<file path="config.mk">
export PLATFORM = asap7
export DESIGN_NAME = sdram_avalon_arbiter_flat
export DESIGN_NICKNAME = d
export VERILOG_FILES = /design/src/rtl/sdram_arb_pkg.sv /design/src/rtl/sdram_avalon_arbiter_if.sv /design/src/rtl/sdram_arb_pending_cnt.sv /design/src/rtl/sdram_avalon_arbiter.sv /design/src/flat_wrapper.sv
export SDC_FILE = /design/constraint.sdc
export NUM_CORES = 1
export LEC_CHECK = 0
export ABC_AREA = 1
export BUFFER_PORTS_ARGS = -buffer_cell BUFx2_ASAP7_75t_R
export CORE_MARGIN = 1
export CORE_UTILIZATION = 41
export CORNER = BC
export DETAILED_ROUTE_END_ITERATION = 10
export GPL_TIMING_DRIVEN = 0
export PLACE_DENSITY_LB_ADDON = 0.3
export SLEW_MARGIN = 20
export SYNTH_ARGS = -nofsm -noshare
export SYNTH_HDL_FRONTEND = slang
export SYNTH_SLANG_ARGS = --single-unit
export TNS_END_PERCENT = 50
</file>
<file path="constraint.sdc">
# times in ps, capacitances in fF
create_clock -name iCLK -period 350 [get_ports iCLK]
set_clock_uncertainty 5 [all_clocks]
set_input_delay 52.5 -clock iCLK [delete_from_list [all_inputs] [get_ports iCLK]]
set_output_delay 52.5 -clock iCLK [all_outputs]
set_load 1 [all_outputs]
</file>
<file path="src/rtl/sdram_arb_pkg.sv">
// Shared types and helpers for the SDRAM Avalon-MM read/write arbiter:
// FSM state encoding, grant codes and the counter width helper.
package sdram_arb_pkg;

    typedef enum logic [1:0] {
        ST_IDLE     = 2'b00,
        ST_GRANT_RD = 2'b01,
        ST_GRANT_WR = 2'b10
    } arb_state_e;

    localparam logic [1:0] GRANT_IDLE_C = 2'b00;
    localparam logic [1:0] GRANT_RD_C   = 2'b01;
    localparam logic [1:0] GRANT_WR_C   = 2'b10;

    // Bits needed to hold the values 0..max_val (at least one bit).
    function automatic int cnt_width(input int max_val);
        if (max_val < 2) begin
            return 1;
        end else begin
            return $clog2(max_val + 1);
        end
    endfunction

endpackage

</file>
<file path="src/rtl/sdram_avalon_arbiter_if.sv">
// Avalon-MM bundle around the arbiter: read master, write master and SDRAM slave.
// Signal names are seen from the arbiter; the slave modport is the arbiter side.
interface sdram_avalon_arbiter_if #(
    parameter int ADDR_W = 25,
    parameter int DATA_W = 16
);
    logic              iRD_REQ;
    logic [ADDR_W-1:0] iRD_ADDR;
    logic              oRD_WAIT;
    logic [DATA_W-1:0] oRD_DATA;
    logic              oRD_DATAVALID;
    logic              iWR_REQ;
    logic [ADDR_W-1:0] iWR_ADDR;
    logic [DATA_W-1:0] iWR_DATA;
    logic              oWR_WAIT;
    logic [ADDR_W-1:0] oSDRAM_ADDR;
    logic              oSDRAM_RD;
    logic              oSDRAM_WR;
    logic [DATA_W-1:0] oSDRAM_WRDATA;
    logic              iSDRAM_WAIT;
    logic [DATA_W-1:0] iSDRAM_RDDATA;
    logic              iSDRAM_RDDATAVALID;

    modport slave (
        input  iRD_REQ, iRD_ADDR, iWR_REQ, iWR_ADDR, iWR_DATA,
               iSDRAM_WAIT, iSDRAM_RDDATA, iSDRAM_RDDATAVALID,
        output oRD_WAIT, oRD_DATA, oRD_DATAVALID, oWR_WAIT,
               oSDRAM_ADDR, oSDRAM_RD, oSDRAM_WR, oSDRAM_WRDATA
    );

    modport master (
        output iRD_REQ, iRD_ADDR, iWR_REQ, iWR_ADDR, iWR_DATA,
               iSDRAM_WAIT, iSDRAM_RDDATA, iSDRAM_RDDATAVALID,
        input  oRD_WAIT, oRD_DATA, oRD_DATAVALID, oWR_WAIT,
               oSDRAM_ADDR, oSDRAM_RD, oSDRAM_WR, oSDRAM_WRDATA
    );
endinterface

</file>
<file path="src/rtl/sdram_arb_pending_cnt.sv">
// Outstanding-read tracker: up/down counter bounded at MAX_PENDING with a
// full flag and a sticky error when a return arrives with nothing pending.
module sdram_arb_pending_cnt
    import sdram_arb_pkg::*;
#(
    parameter  int MAX_PENDING = 7,
    localparam int CNT_W       = cnt_width(MAX_PENDING)
) (
    input  logic             clk_i,
    input  logic             rst_i,
    input  logic             inc_i,
    input  logic             dec_i,
    output logic [CNT_W-1:0] cnt_o,
    output logic             full_o,
    output logic             err_o
);
    localparam logic [CNT_W-1:0] MAX_C  = CNT_W'(MAX_PENDING);
    localparam logic [CNT_W-1:0] ZERO_C = CNT_W'(0);
    localparam logic [CNT_W-1:0] ONE_C  = CNT_W'(1);

    logic [CNT_W-1:0] cnt_q, cnt_d;
    logic             err_q, err_d;

    // Next count and sticky underflow flag.
    always_comb begin
        cnt_d = cnt_q;
        err_d = err_q;
        if (inc_i && !dec_i && (cnt_q != MAX_C)) begin
            cnt_d = cnt_q + ONE_C;
        end else if (dec_i && !inc_i && (cnt_q != ZERO_C)) begin
            cnt_d = cnt_q - ONE_C;
        end else begin
            cnt_d = cnt_q;
        end
        if (dec_i && (cnt_q == ZERO_C)) begin
            err_d = 1'b1;
        end else begin
            err_d = err_q;
        end
    end

    // Counter and error registers.
    always_ff @(posedge clk_i) begin
        if (rst_i) begin
            cnt_q <= ZERO_C;
            err_q <= 1'b0;
        end else begin
            cnt_q <= cnt_d;
            err_q <= err_d;
        end
    end

    assign cnt_o  = cnt_q;
    assign full_o = (cnt_q == MAX_C);
    assign err_o  = err_q;

endmodule

</file>
<file path="src/rtl/sdram_avalon_arbiter.sv">
// Run-time arbiter sharing one SDRAM Avalon-MM slave between the VGA read
// master (priority) and the image write master (bounded burst share).
module sdram_avalon_arbiter
    import sdram_arb_pkg::*;
#(
    parameter  int ADDR_W       = 25,
    parameter  int DATA_W       = 16,
    parameter  int MAX_RD_BURST = 8,
    parameter  int MAX_WR_BURST = 4,
    parameter  int MAX_PENDING  = 7,
    localparam int PEND_W       = cnt_width(MAX_PENDING)
) (
    input  logic                  iCLK,
    input  logic                  iRST,
    sdram_avalon_arbiter_if.slave bus,
    output logic [1:0]            oGRANT,
    output logic [PEND_W-1:0]     oPENDING,
    output logic                  oERROR
);
    localparam int RD_CNT_W = cnt_width(MAX_RD_BURST - 1);
    localparam int WR_CNT_W = cnt_width(MAX_WR_BURST - 1);
    localparam logic [RD_CNT_W-1:0] RD_LAST_C = RD_CNT_W'(MAX_RD_BURST - 1);
    localparam logic [WR_CNT_W-1:0] WR_LAST_C = WR_CNT_W'(MAX_WR_BURST - 1);

    arb_state_e          state_q, state_d;
    logic [RD_CNT_W-1:0] rd_cnt_q, rd_cnt_d;
    logic [WR_CNT_W-1:0] wr_cnt_q, wr_cnt_d;
    logic                full_s;
    logic                rd_acc_s;
    logic                wr_acc_s;

    assign rd_acc_s = (state_q == ST_GRANT_RD) & bus.iRD_REQ & ~full_s & ~bus.iSDRAM_WAIT;
    assign wr_acc_s = (state_q == ST_GRANT_WR) & bus.iWR_REQ & ~bus.iSDRAM_WAIT;

    // State and burst-counter registers.
    always_ff @(posedge iCLK) begin
        if (iRST) begin
            state_q  <= ST_IDLE;
            rd_cnt_q <= RD_CNT_W'(0);
            wr_cnt_q <= WR_CNT_W'(0);
        end else begin
            state_q  <= state_d;
            rd_cnt_q <= rd_cnt_d;
            wr_cnt_q <= wr_cnt_d;
        end
    end

    // Next grant: a burst only yields on an accepted transfer, never mid-stall.
    always_comb begin
        state_d = state_q;
        case (state_q)
            ST_IDLE: begin
                if (bus.iRD_REQ) begin
                    state_d = ST_GRANT_RD;
                end else if (bus.iWR_REQ) begin
                    state_d = ST_GRANT_WR;
                end else begin
                    state_d = ST_IDLE;
                end
            end
            ST_GRANT_RD: begin
                if (!bus.iRD_REQ) begin
                    state_d = bus.iWR_REQ ? ST_GRANT_WR : ST_IDLE;
                end else if (rd_acc_s && (rd_cnt_q == RD_LAST_C) && bus.iWR_REQ) begin
                    state_d = ST_GRANT_WR;
                end else begin
                    state_d = ST_GRANT_RD;
                end
            end
            ST_GRANT_WR: begin
                if (!bus.iWR_REQ) begin
                    state_d = bus.iRD_REQ ? ST_GRANT_RD : ST_IDLE;
                end else if (wr_acc_s && (wr_cnt_q == WR_LAST_C) && bus.iRD_REQ) begin
                    state_d = ST_GRANT_RD;
                end else begin
                    state_d = ST_GRANT_WR;
                end
            end
            default: state_d = ST_IDLE;
        endcase
    end

    // Burst counters saturate at their last slot and restart on every grant change.
    always_comb begin
        rd_cnt_d = rd_cnt_q;
        wr_cnt_d = wr_cnt_q;
        if (state_d != state_q) begin
            rd_cnt_d = RD_CNT_W'(0);
            wr_cnt_d = WR_CNT_W'(0);
        end else begin
            if (rd_acc_s && (rd_cnt_q != RD_LAST_C)) begin
                rd_cnt_d = rd_cnt_q + RD_CNT_W'(1);
            end else begin
                rd_cnt_d = rd_cnt_q;
            end
            if (wr_acc_s && (wr_cnt_q != WR_LAST_C)) begin
                wr_cnt_d = wr_cnt_q + WR_CNT_W'(1);
            end else begin
                wr_cnt_d = wr_cnt_q;
            end
        end
    end

    // Route the granted master onto the slave; the other master is held off.
    always_comb begin
        oGRANT            = GRANT_IDLE_C;
        bus.oSDRAM_RD     = 1'b0;
        bus.oSDRAM_WR     = 1'b0;
        bus.oSDRAM_ADDR   = {ADDR_W{1'b0}};
        bus.oSDRAM_WRDATA = {DATA_W{1'b0}};
        bus.oRD_WAIT      = 1'b1;
        bus.oWR_WAIT      = 1'b1;
        case (state_q)
            ST_GRANT_RD: begin
                oGRANT          = GRANT_RD_C;
                bus.oSDRAM_RD   = bus.iRD_REQ & ~full_s;
                bus.oSDRAM_ADDR = bus.iRD_ADDR;
                bus.oRD_WAIT    = bus.iSDRAM_WAIT | full_s;
            end
            ST_GRANT_WR: begin
                oGRANT            = GRANT_WR_C;
                bus.oSDRAM_WR     = bus.iWR_REQ;
                bus.oSDRAM_ADDR   = bus.iWR_ADDR;
                bus.oSDRAM_WRDATA = bus.iWR_DATA;
                bus.oWR_WAIT      = bus.iSDRAM_WAIT;
            end
            default: oGRANT = GRANT_IDLE_C;
        endcase
    end

    assign bus.oRD_DATA      = bus.iSDRAM_RDDATA;
    assign bus.oRD_DATAVALID = bus.iSDRAM_RDDATAVALID;

    sdram_arb_pending_cnt #(
        .MAX_PENDING (MAX_PENDING)
    ) u_pending (
        .clk_i  (iCLK),
        .rst_i  (iRST),
        .inc_i  (rd_acc_s),
        .dec_i  (bus.iSDRAM_RDDATAVALID),
        .cnt_o  (oPENDING),
        .full_o (full_s),
        .err_o  (oERROR)
    );

endmodule

</file>
<file path="src/flat_wrapper.sv">
// flat-port wrapper written by rule: the top's interface ports become plain ports
module sdram_avalon_arbiter_flat import sdram_arb_pkg::*;
#(
    parameter  int ADDR_W       = 25,
    parameter  int DATA_W       = 16,
    parameter  int MAX_RD_BURST = 8,
    parameter  int MAX_WR_BURST = 4,
    parameter  int MAX_PENDING  = 7,
    localparam int PEND_W       = cnt_width(MAX_PENDING)
)
  (iCLK, iRST, oGRANT, oPENDING, oERROR, bus_iRD_REQ, bus_iRD_ADDR, bus_iWR_REQ, bus_iWR_ADDR, bus_iWR_DATA, bus_iSDRAM_WAIT, bus_iSDRAM_RDDATA, bus_iSDRAM_RDDATAVALID, bus_oRD_WAIT, bus_oRD_DATA, bus_oRD_DATAVALID, bus_oWR_WAIT, bus_oSDRAM_ADDR, bus_oSDRAM_RD, bus_oSDRAM_WR, bus_oSDRAM_WRDATA);
  sdram_avalon_arbiter_if #(.ADDR_W(ADDR_W), .DATA_W(DATA_W)) bus_i ();
  input  logic iCLK;
  input  logic iRST;
  output logic [1:0] oGRANT;
  output logic [PEND_W-1:0] oPENDING;
  output logic oERROR;
  input wire logic [$bits(bus_i.iRD_REQ)-1:0] bus_iRD_REQ;
  input wire logic [$bits(bus_i.iRD_ADDR)-1:0] bus_iRD_ADDR;
  input wire logic [$bits(bus_i.iWR_REQ)-1:0] bus_iWR_REQ;
  input wire logic [$bits(bus_i.iWR_ADDR)-1:0] bus_iWR_ADDR;
  input wire logic [$bits(bus_i.iWR_DATA)-1:0] bus_iWR_DATA;
  input wire logic [$bits(bus_i.iSDRAM_WAIT)-1:0] bus_iSDRAM_WAIT;
  input wire logic [$bits(bus_i.iSDRAM_RDDATA)-1:0] bus_iSDRAM_RDDATA;
  input wire logic [$bits(bus_i.iSDRAM_RDDATAVALID)-1:0] bus_iSDRAM_RDDATAVALID;
  output wire logic [$bits(bus_i.oRD_WAIT)-1:0] bus_oRD_WAIT;
  output wire logic [$bits(bus_i.oRD_DATA)-1:0] bus_oRD_DATA;
  output wire logic [$bits(bus_i.oRD_DATAVALID)-1:0] bus_oRD_DATAVALID;
  output wire logic [$bits(bus_i.oWR_WAIT)-1:0] bus_oWR_WAIT;
  output wire logic [$bits(bus_i.oSDRAM_ADDR)-1:0] bus_oSDRAM_ADDR;
  output wire logic [$bits(bus_i.oSDRAM_RD)-1:0] bus_oSDRAM_RD;
  output wire logic [$bits(bus_i.oSDRAM_WR)-1:0] bus_oSDRAM_WR;
  output wire logic [$bits(bus_i.oSDRAM_WRDATA)-1:0] bus_oSDRAM_WRDATA;
  assign bus_i.iRD_REQ = bus_iRD_REQ;
  assign bus_i.iRD_ADDR = bus_iRD_ADDR;
  assign bus_i.iWR_REQ = bus_iWR_REQ;
  assign bus_i.iWR_ADDR = bus_iWR_ADDR;
  assign bus_i.iWR_DATA = bus_iWR_DATA;
  assign bus_i.iSDRAM_WAIT = bus_iSDRAM_WAIT;
  assign bus_i.iSDRAM_RDDATA = bus_iSDRAM_RDDATA;
  assign bus_i.iSDRAM_RDDATAVALID = bus_iSDRAM_RDDATAVALID;
  assign bus_oRD_WAIT = bus_i.oRD_WAIT;
  assign bus_oRD_DATA = bus_i.oRD_DATA;
  assign bus_oRD_DATAVALID = bus_i.oRD_DATAVALID;
  assign bus_oWR_WAIT = bus_i.oWR_WAIT;
  assign bus_oSDRAM_ADDR = bus_i.oSDRAM_ADDR;
  assign bus_oSDRAM_RD = bus_i.oSDRAM_RD;
  assign bus_oSDRAM_WR = bus_i.oSDRAM_WR;
  assign bus_oSDRAM_WRDATA = bus_i.oSDRAM_WRDATA;
  sdram_avalon_arbiter #(.ADDR_W(ADDR_W), .DATA_W(DATA_W), .MAX_RD_BURST(MAX_RD_BURST), .MAX_WR_BURST(MAX_WR_BURST), .MAX_PENDING(MAX_PENDING)) u_core (.iCLK(iCLK), .iRST(iRST), .bus(bus_i), .oGRANT(oGRANT), .oPENDING(oPENDING), .oERROR(oERROR));
endmodule
</file>
# Word-level counts from Yosys, hierarchy flattened
# Cells that the tools add are included.
# word_totals
register_bits,11
in_bits,88
elab_cells,62
# classes
addsub,4
n_eq_ne,9
mux,17
n_bitwise,9
reduce_logical,18
# ops
op,n
25-bit one-hot mux with 2 select lines,1
16-bit two-way mux,1
2-bit two-way mux,6
1-bit logical AND,11
3-bit by 1-bit adder with 3-bit output (second input constant),2
1-bit AND,6
3-bit == test (second input constant),2
3-bit two-way mux,2
3-bit inequality test (second input constant),2
2-bit one-hot mux with 3 select lines,1
1-bit two-way mux,5
2-bit == test (second input constant),2
2-bit one-hot mux with 2 select lines,1
3-bit zero test,1
3-bit nonzero test,1
3-bit by 1-bit subtractor with 3-bit output (second input constant),1
2-bit by 1-bit adder with 2-bit output (second input constant),1
2-bit by 1-bit == test with 1-bit output (second input constant),1
1-bit zero test,2
2-bit zero test,1
2-bit inequality test,1
2-bit inequality test (second input constant),1
1-bit inverter,2
2-bit nonzero test,1
2 further kinds,2

# Logic depth before layout (Yosys ltp)
# Gate-level depths: netlist of the first run.
# logic_depth
ltp_word,11
mapped_depth,11
depth_no_buf,11

# Hierarchy
# Synthesis of the first run repeated with hierarchy kept, for this count alone.
# unflattened
cells_unflattened,172
hier_area_um2,19.129
# by_module_without_submodules
mod,instances,cells_each,area_each_um2,seq_area_each_um2
sdram_avalon_arbiter,1,132,14.303,2.041
sdram_arb_pending_cnt,1,40,4.826,1.166

# Least setup slack after synthesis of the first run
# OpenSTA, ideal clock, no wires.
# synth_path
kind,flip-flop to flip-flop
start,register u_core.state_q[0]
end,"register u_core.u_pending.cnt_q[2], in the netlist u_core.u_pending.cnt_o[2]"
arrival_time_ps,203.2
t_required_ps,329.6
slack_ps,126.4
stages_incl_launch_ff,11
path_cell_list,DFFHQNx1 -> NOR3x2 -> NAND2x2 -> NOR2x2 -> NAND2x2 -> INVx1 -> FAx1 -> AO21x1 -> NAND2x1 -> AND2x2 -> NOR2x2
# synth_between
elab_chain_len,8
# synth_rtl
item,line_no,rtl
start: declaration,sdram_avalon_arbiter.sv:25,"arb_state_e state_q, state_d;"
start signal: assignment,sdram_avalon_arbiter.sv:42,state_q <= state_d;
2-bit by 1-bit == test with 1-bit output *,sdram_avalon_arbiter.sv:32,assign rd_acc_s = (state_q == ST_GRANT_RD) & bus.iRD_REQ & ~full_s & ~bus.iSDRAM_WAIT;
1-bit AND * (3 in a row),sdram_avalon_arbiter.sv:32,
1-bit zero test,sdram_arb_pending_cnt.sv:30,end else if (dec_i && !inc_i && (cnt_q != ZERO_C)) begin
1-bit logical AND (2 in a row),sdram_arb_pending_cnt.sv:30,
2-bit nonzero test (no line),--,
end signal: assignment,sdram_arb_pending_cnt.sv:48,cnt_q <= cnt_d;
end: declaration,sdram_arb_pending_cnt.sv:21,"logic [CNT_W-1:0] cnt_q, cnt_d;"
# Mark *: on every way between the ends. The rest lies on a longest branch, timed or not.
# A chain may end at the register's enable or synchronous reset.

# Worst setup path in the final report of the first run
# layout_path
start,register u_core.state_q[1]
end,output port bus_oSDRAM_ADDR[15]
# layout_between
elab_chain_len,2
# layout_rtl
item,line_no,rtl
2-bit == test / 2-bit by 1-bit == test with 1-bit output (equally long branches),sdram_avalon_arbiter.sv:113,case (state_q)
25-bit one-hot mux with 2 select lines *,sdram_avalon_arbiter.sv:113,
end: declaration,flat_wrapper.sv:30,output wire logic [$bits(bus_i.oSDRAM_ADDR)-1:0] bus_oSDRAM_ADDR;
# Marked as above.

==> results.toml, run 1 <==
[status]
outcome = "finished clean"

[global_routing]
grt.overflow.total = 0
grt_pass1_wl_um = 913
grt_max_degree = 11
track_usage_pct = 9.01
grt_pass1_vias = 2063

[sta]
finalHoldViolations = 0
slew_headroom_pct = 81.5
slew_violations = 0
period_share_pct = 72.6
fin_crit_ps = 254
rsz0062_at_grt = "no"
fin_tns_setup_ps = 0
tightest_slew_ps = 59.1
setup_viol = 0
max_freq_ghz = 3.93

[synth]
postSynthAreaPerCell_um2 = 0.120
synth-seq-cells = 11
async_reset_ff_share_pct = 0
synthTopCellsByArea = "AO22x1 (17%), DFFHQNx1 (16%), BUFx2 (8.6%)"
synthCells = 163
synthFlopType = "DFFHQNx1"
syn-cell-area_um2 = 19.5
ys_warn_count = 1
synth_top_area_share_pct = 16.8
yosysTopAreaCell = "AO22x1"
ys_seq_area_share_pct = 16.4
synthesis.nets = 252
ys_types = 28

[clocking]
htreeDepth = 1
cts_buffer_depth = 2
path_clk_slew_ps = 17
cts_buffers = 3
ctsHoldBuffers = 0
insertion_delay_ps = 30
cts_tree = "done"
clkSinkCount = 11
cts_resized = 0
cts_root_buffer = "BUFx2"
postCtsSetupBuffers = 0

[power]
powerDensity_mw_per_mm2 = 8890
p_seq_share_pct = 26.5
p_int_uw = 175
p_sw_uw = 105
p_comb_share_pct = 56.0
clkPwrFrac_pct = 17.4
p_sw_share_pct = 37.5
irDropWorstVdd_v = 0.00237
p_leak_nw = 19.2

[worst_setup_path]
cp_cell_sequence = "INVx5, BUFx12f, NOR2x2, BUFx2, AO22x1, BUFx2"
cp_slowest_cell = "DFFHQNx1"
crit_required_ps = 293
r2r_cells = 10
r2r_slack_ps = 123
end_kind = "output port"
reg2reg_to = "u_core.u_pending.cnt_o[2]$_SDFFE_PP0P_"
critPathLaunchType = "register"
crit_top_cell = "BUFx2"
critPathMaxFanout = 10
critical_path_class = "reg -> out"
critPathArrivalTime_ps = 197
cpPeakStageDelay_ps = 52
crit-reg2reg-launch = "u_core.state_q[0]$_SDFF_PP0_"

[layout]
diodes = 0
drive_above_1_share_pct = 65.5
area_growth_pct = 60.9
layoutNonFillerInstCount = 354
fin_nets = 394
nFillCells = 296

[floorplanning]
dieArea_um2 = 79.3
dieHeight_um = 8.90
core_area_um2 = 46.3
rows = 25
die_w_um = 8.90
io_pins = 156
initial_core_util_pct = 42.2

[hold_path]
hold_path_startpoint = "iRST"
holdPathEnd = "u_core.state_q[0]$_SDFF_PP0_"
hold_path_class = "in -> reg"
whs_path_depth = 2

[detailed_routing]
vias = 2017
drtIter0Drc = 18
first_pass_iters = 4
drc = 0
vias_per_cell = 5.70
avgRoutedWirePerCell_um = 1.70
postRouteAntennaNets = 0
routed_wl_um = 603

[placed_design]
hpwl_um = 549
io_buffers = 137
place_inst = 350
gp_congestion = 0.598

[flow_run]
drv_cap = 0
-- final cells by class --
| type | instances | area, um^2 | area share [%] |
|---|---|---|---|
| sequential | 11 | 3.21 | 10.2 |
| clock buffer | 4 | 0.452 | 1.44 |
| multi-input combinational | 109 | 13.2 | 42.0 |
| timing repair buffer | 137 | 9.99 | 31.8 |
| tap | 50 | 1.46 | 4.64 |
| buffer | 27 | 2.32 | 7.37 |
| inverter | 16 | 0.816 | 2.60 |
-- worst max-delay path by stage --
stage	from	to	slack (ps)	cells after the start
floorplan	u_core.state_q[0]$_SDFF_PP0_	u_core.u_pending.cnt_o[2]$_SDFFE_PP0P_	126	10
global placement	bus_iSDRAM_WAIT	u_core.u_pending.cnt_o[2]$_SDFFE_PP0P_	117	11
detailed placement	bus_iSDRAM_WAIT	u_core.u_pending.cnt_o[2]$_SDFFE_PP0P_	115	11
CTS	u_core.state_q[1]$_SDFF_PP0_	bus_oSDRAM_ADDR[15]	96	6
global route	u_core.state_q[1]$_SDFF_PP0_	bus_oSDRAM_ADDR[20]	89	6
finish	u_core.state_q[1]$_SDFF_PP0_	bus_oSDRAM_ADDR[15]	96	6
-- stage by stage --
stage | hold slack [ps] | setup WS [ps] | area (um^2) | power, mW | utilization, %
floorplan | 42.1 | 126 | 19.5 | 0.182 | -
global placement | 44.1 | 117 | 31.0 | 0.232 | 66.9
detailed placement | 44.4 | 115 | 31.0 | 0.233 | 66.9
CTS | 26.5 | 95.9 | 31.4 | 0.281 | 67.9
global route | 27.0 | 89.1 | 31.4 | 0.289 | 67.9
finish | 26.8 | 95.8 | 31.4 | 0.279 | 67.9
-- layer usage --
layer	wire length, um	vias up	track usage, %
M1	-	817	-
M2	191	924	16.5
M3	248	187	17.5
M4	87	89	4.28
M5	75	0	5.87
M6	0	0	0
M7	0	-	0
-- power by group through the flow --
stage	sequential, mW	clock, mW	combinational, mW
CTS	0.0743	0.0490	0.158
detailed placement	0.0762	0	0.157
global route	0.0748	0.0503	0.164
global placement	0.0760	0	0.156
finish	0.0742	0.0487	0.156
floorplan	0.0751	0	0.107
-- logic make-up after synthesis --
group                    after synthesis  synth area share [%]
flip-flops                            11                  16.4
adder cells (fa/ha/maj)                1                  1.04
AND/OR/NAND/NOR                       64                  38.3
AO/OA/AOI/OAI                         42                  26.5
XOR/XNOR                               2                  1.72
buffers and inverters                 43                  16.0
-- critical path, delay by kind of cell (launching register included) --
kind / cells / cell delay, ps
buffers and inverters: 4 / 75
flip-flops: 1 / 52
AO/OA/AOI/OAI: 1 / 20
AND/OR/NAND/NOR: 1 / 16
-- sequential cells by signal, indices dropped and copies added (netlist names) --
| signal | count |
|---|---|
| u_core.u_pending.err_o | 1 |
| u_core.rd_cnt_q | 3 |
| u_core.state_q | 2 |
| u_core.wr_cnt_q | 2 |
| u_core.u_pending.cnt_o | 3 |
-- synth_stat cells (2+ instances only) --
cell type  instances
NAND3x1            2
AOI21x1            8
INVx1             11
NAND2x2            8
DFFHQNx1          11
AO22x1            25
AO21x1             3
INVx2              4
NOR3x1             5
NOR2x1             6
AND3x1            18
AND2x2             5
OAI21x1            6
NAND2x1            8
BUFx2             23
BUFx6f             2
NOR2x2             7
-- placed cells by master, fill, tap and decap left out --
cell type,netlist,routed
NOR2x2,7,7
NOR3x1,5,5
AND2x4,1,1
BUFx12f,1,1
DFFHQNx1,11,11
AOI21x1,8,8
NAND2x2,8,8
BUFx3,1,1
AND2x2,5,5
BUFx12,0,1
AND3x1,18,18
OAI21x1,6,6
NOR3x2,1,1
INVx2,4,4
XOR2x2,1,1
NOR2x1,6,6
NAND3x1,2,2
NAND2x1,8,8
INVx5,1,1
BUFx6f,2,2
AND4x2,1,1
XOR2x1,1,1
BUFx2,23,163
AO21x1,3,3
FAx1,1,1
AO22x1,25,25
INVx1,11,11
OR2x2,1,1
NAND3x2,1,1
(Power assumes the default switching activity.)
==> inputs of run 2 (changes only) <==
--- a/config.mk
+++ b/config.mk
@@ -8,7 +8,7 @@
 export ABC_AREA = 1
 export BUFFER_PORTS_ARGS = -buffer_cell BUFx2_ASAP7_75t_R
 export CORE_MARGIN = 1
-export CORE_UTILIZATION = 41
+export CORE_UTILIZATION = 38
 export CORNER = BC
 export DETAILED_ROUTE_END_ITERATION = 10
 export GPL_TIMING_DRIVEN = 0
==> constraint.sdc (replaced) <==
# times in ps, capacitances in fF
create_clock -name iCLK -period 260 [get_ports iCLK]
set_clock_uncertainty 5 [all_clocks]
set_input_delay 39 -clock iCLK [delete_from_list [all_inputs] [get_ports iCLK]]
set_output_delay 39 -clock iCLK [all_outputs]
set_load 1 [all_outputs]
==> run 2 against run 1 <==
Net effect:
- non-clock buffer count unchanged
- core utilization decreased by 5.3 points
- sequential share of layout area about the same
- worst setup slack got worse by 76 ps
- cell count increased by 0.56%
- worst hold slack got worse by 13 ps
- flip-flop and latch count unchanged
- via count increased by 0.84%
- combinational power increased by 35%
- total power increased by 26%
- register-to-register slack got worse by 90 ps
- final area decreased by 0.32%
- largest power group unchanged
==> results.toml, run 2 (same netlist as run 1, synthesis figures left out) <==
[sta]
max_freq_ghz = 4.17
tightest_slew_ps = 59.1
fin_tns_setup_ps = 0
setup_viol = 0
slew_violations = 0
period_share_pct = 92.2
slew_headroom_pct = 81.5
fin_crit_ps = 240
finalHoldViolations = 0
rsz0062_at_grt = "no"

[floorplanning]
initial_core_util_pct = 39.0
die_w_um = 9.17
rows = 26
dieArea_um2 = 84.1
io_pins = 156
dieHeight_um = 9.17
core_area_um2 = 50.0

[worst_setup_path]
critical_path_class = "reg -> out"
reg2reg_to = "u_core.u_pending.cnt_o[2]$_SDFFE_PP0P_"
critPathMaxFanout = 10
worstSetupStartpoint = "u_core.state_q[0]$_SDFF_PP0_"
critPathArrivalTime_ps = 196
r2r_slack_ps = 33
crit-reg2reg-launch = "u_core.state_q[0]$_SDFF_PP0_"
crit_end = "bus_oSDRAM_ADDR[19]"
r2r_cells = 10
critPathLaunchType = "register"
end_kind = "output port"
crit_required_ps = 216

[layout]
layoutNonFillerInstCount = 356
layout_commonest_cell = "BUFx2"
nFillCells = 290
register_area_um2 = 3.21
fin_nets = 394
drive_above_1_share_pct = 65.5
multiInputGateArea_um2 = 13.2
diodes = 0
final_cell_mix = "BUFx2 (164), AO22x1 (25), AND3x1 (18)"
area_growth_pct = 60.4

[clocking]
insertion_delay_ps = 30
htreeDepth = 1
cts_root_buffer = "BUFx2"
cts_buffer_depth = 2
clkSinkCount = 11
cts_buffers = 3
path_clk_slew_ps = 16
cts_tree = "done"
postCtsSetupBuffers = 0
ctsHoldBuffers = 0
cts_resized = 0

[status]
outcome = "finished clean"

[detailed_routing]
avgRoutedWirePerCell_um = 1.75
drc = 0
postRouteAntennaNets = 0
drtIter0Drc = 26
vias = 2034
routed_wl_um = 624
vias_per_cell = 5.71
first_pass_iters = 2

[placed_design]
hpwl_um = 569
gp_congestion = 0.533
io_buffers = 137
place_inst = 352

[power]
powerDensity_mw_per_mm2 = 11300
irDropWorstVdd_v = 0.00212
p_leak_nw = 19.0

[global_routing]
grt_max_degree = 11
grt.overflow.total = 0
grt_pass1_wl_um = 982
track_usage_pct = 9.02
grt_pass1_vias = 2007

[flow_run]
drv_cap = 0

[hold_path]
hold_path_class = "in -> reg"
[run 2: cell types whose count changed in the layout (fill, tap and decap cells not counted)]
cell    delta
BUFx12     -1
BUFx2      +1
[run 2: worst min-delay path by stage]
stage,from,end,slack [ps],cells past startpoint
global route,iRST,u_core.state_q[1]$_SDFF_PP0_,13,2
finish,iRST,u_core.state_q[1]$_SDFF_PP0_,14,2
floorplan,iRST,u_core.state_q[0]$_SDFF_PP0_,29,1
CTS,iRST,u_core.state_q[1]$_SDFF_PP0_,14,2
detailed placement,u_core.u_pending.cnt_o[1]$_SDFFE_PP0P_,u_core.u_pending.cnt_o[1]$_SDFFE_PP0P_,44,1
global placement,u_core.u_pending.cnt_o[1]$_SDFFE_PP0P_,u_core.u_pending.cnt_o[1]$_SDFFE_PP0P_,44,1
[run 2: power by group]
| part | switching [mW] | total, mW | leakage (nW) | internal (mW) |
|---|---|---|---|---|
| registers | 0.0181 | 0.100 | 1.79 | 0.0819 |
| clock network | 0.0221 | 0.0425 | 0.174 | 0.0204 |
| logic | 0.0985 | 0.210 | 17.1 | 0.112 |
| total | 0.139 | 0.353 | 19.0 | 0.214 |
[run 2: metrics by stage]
stage | hold WS, ps | utilization, % | instance area, um^2 | power (mW) | setup WS (ps)
CTS | 13.6 | 62.6 | 31.3 | 0.356 | 19.9
detailed placement | 44.2 | 62.0 | 31.0 | 0.314 | 27.3
finish | 13.8 | 62.6 | 31.3 | 0.353 | 20.3
global route | 13.4 | 62.6 | 31.3 | 0.366 | 12.7
global placement | 43.9 | 62.0 | 31.0 | 0.312 | 29.6
floorplan | 28.7 | - | 19.5 | 0.245 | 36.4
[run 2: final cells by class]
cell class / instances / share of cell area (%)
Inverter: 16 / 2.61
Timing Repair Buffer: 137 / 31.9
Buffer: 27 / 7.40
Clock buffer: 4 / 0.931
Multi-Input combinational cell: 109 / 42.1
Tap cell: 52 / 4.84
Sequential cell: 11 / 10.2
[run 2: critical path, cell delays in order (launching register included)]
cell      delay, ps
DFFHQNx1         60
NAND2x2          22
INVx1            19
BUFx2            26
AO22x1           22
BUFx2            14
[run 2: layer usage]
| metal | global-route usage, % | vias up | wire length (um) |
|---|---|---|---|
| M7 | 0 | - | 0 |
| M6 | 0 | 0 | 0 |
| M5 | 5.41 | 0 | 66 |
| M4 | 4.55 | 87 | 95 |
| M3 | 16.4 | 198 | 256 |
| M2 | 17.9 | 932 | 206 |
| M1 | - | 817 | - |
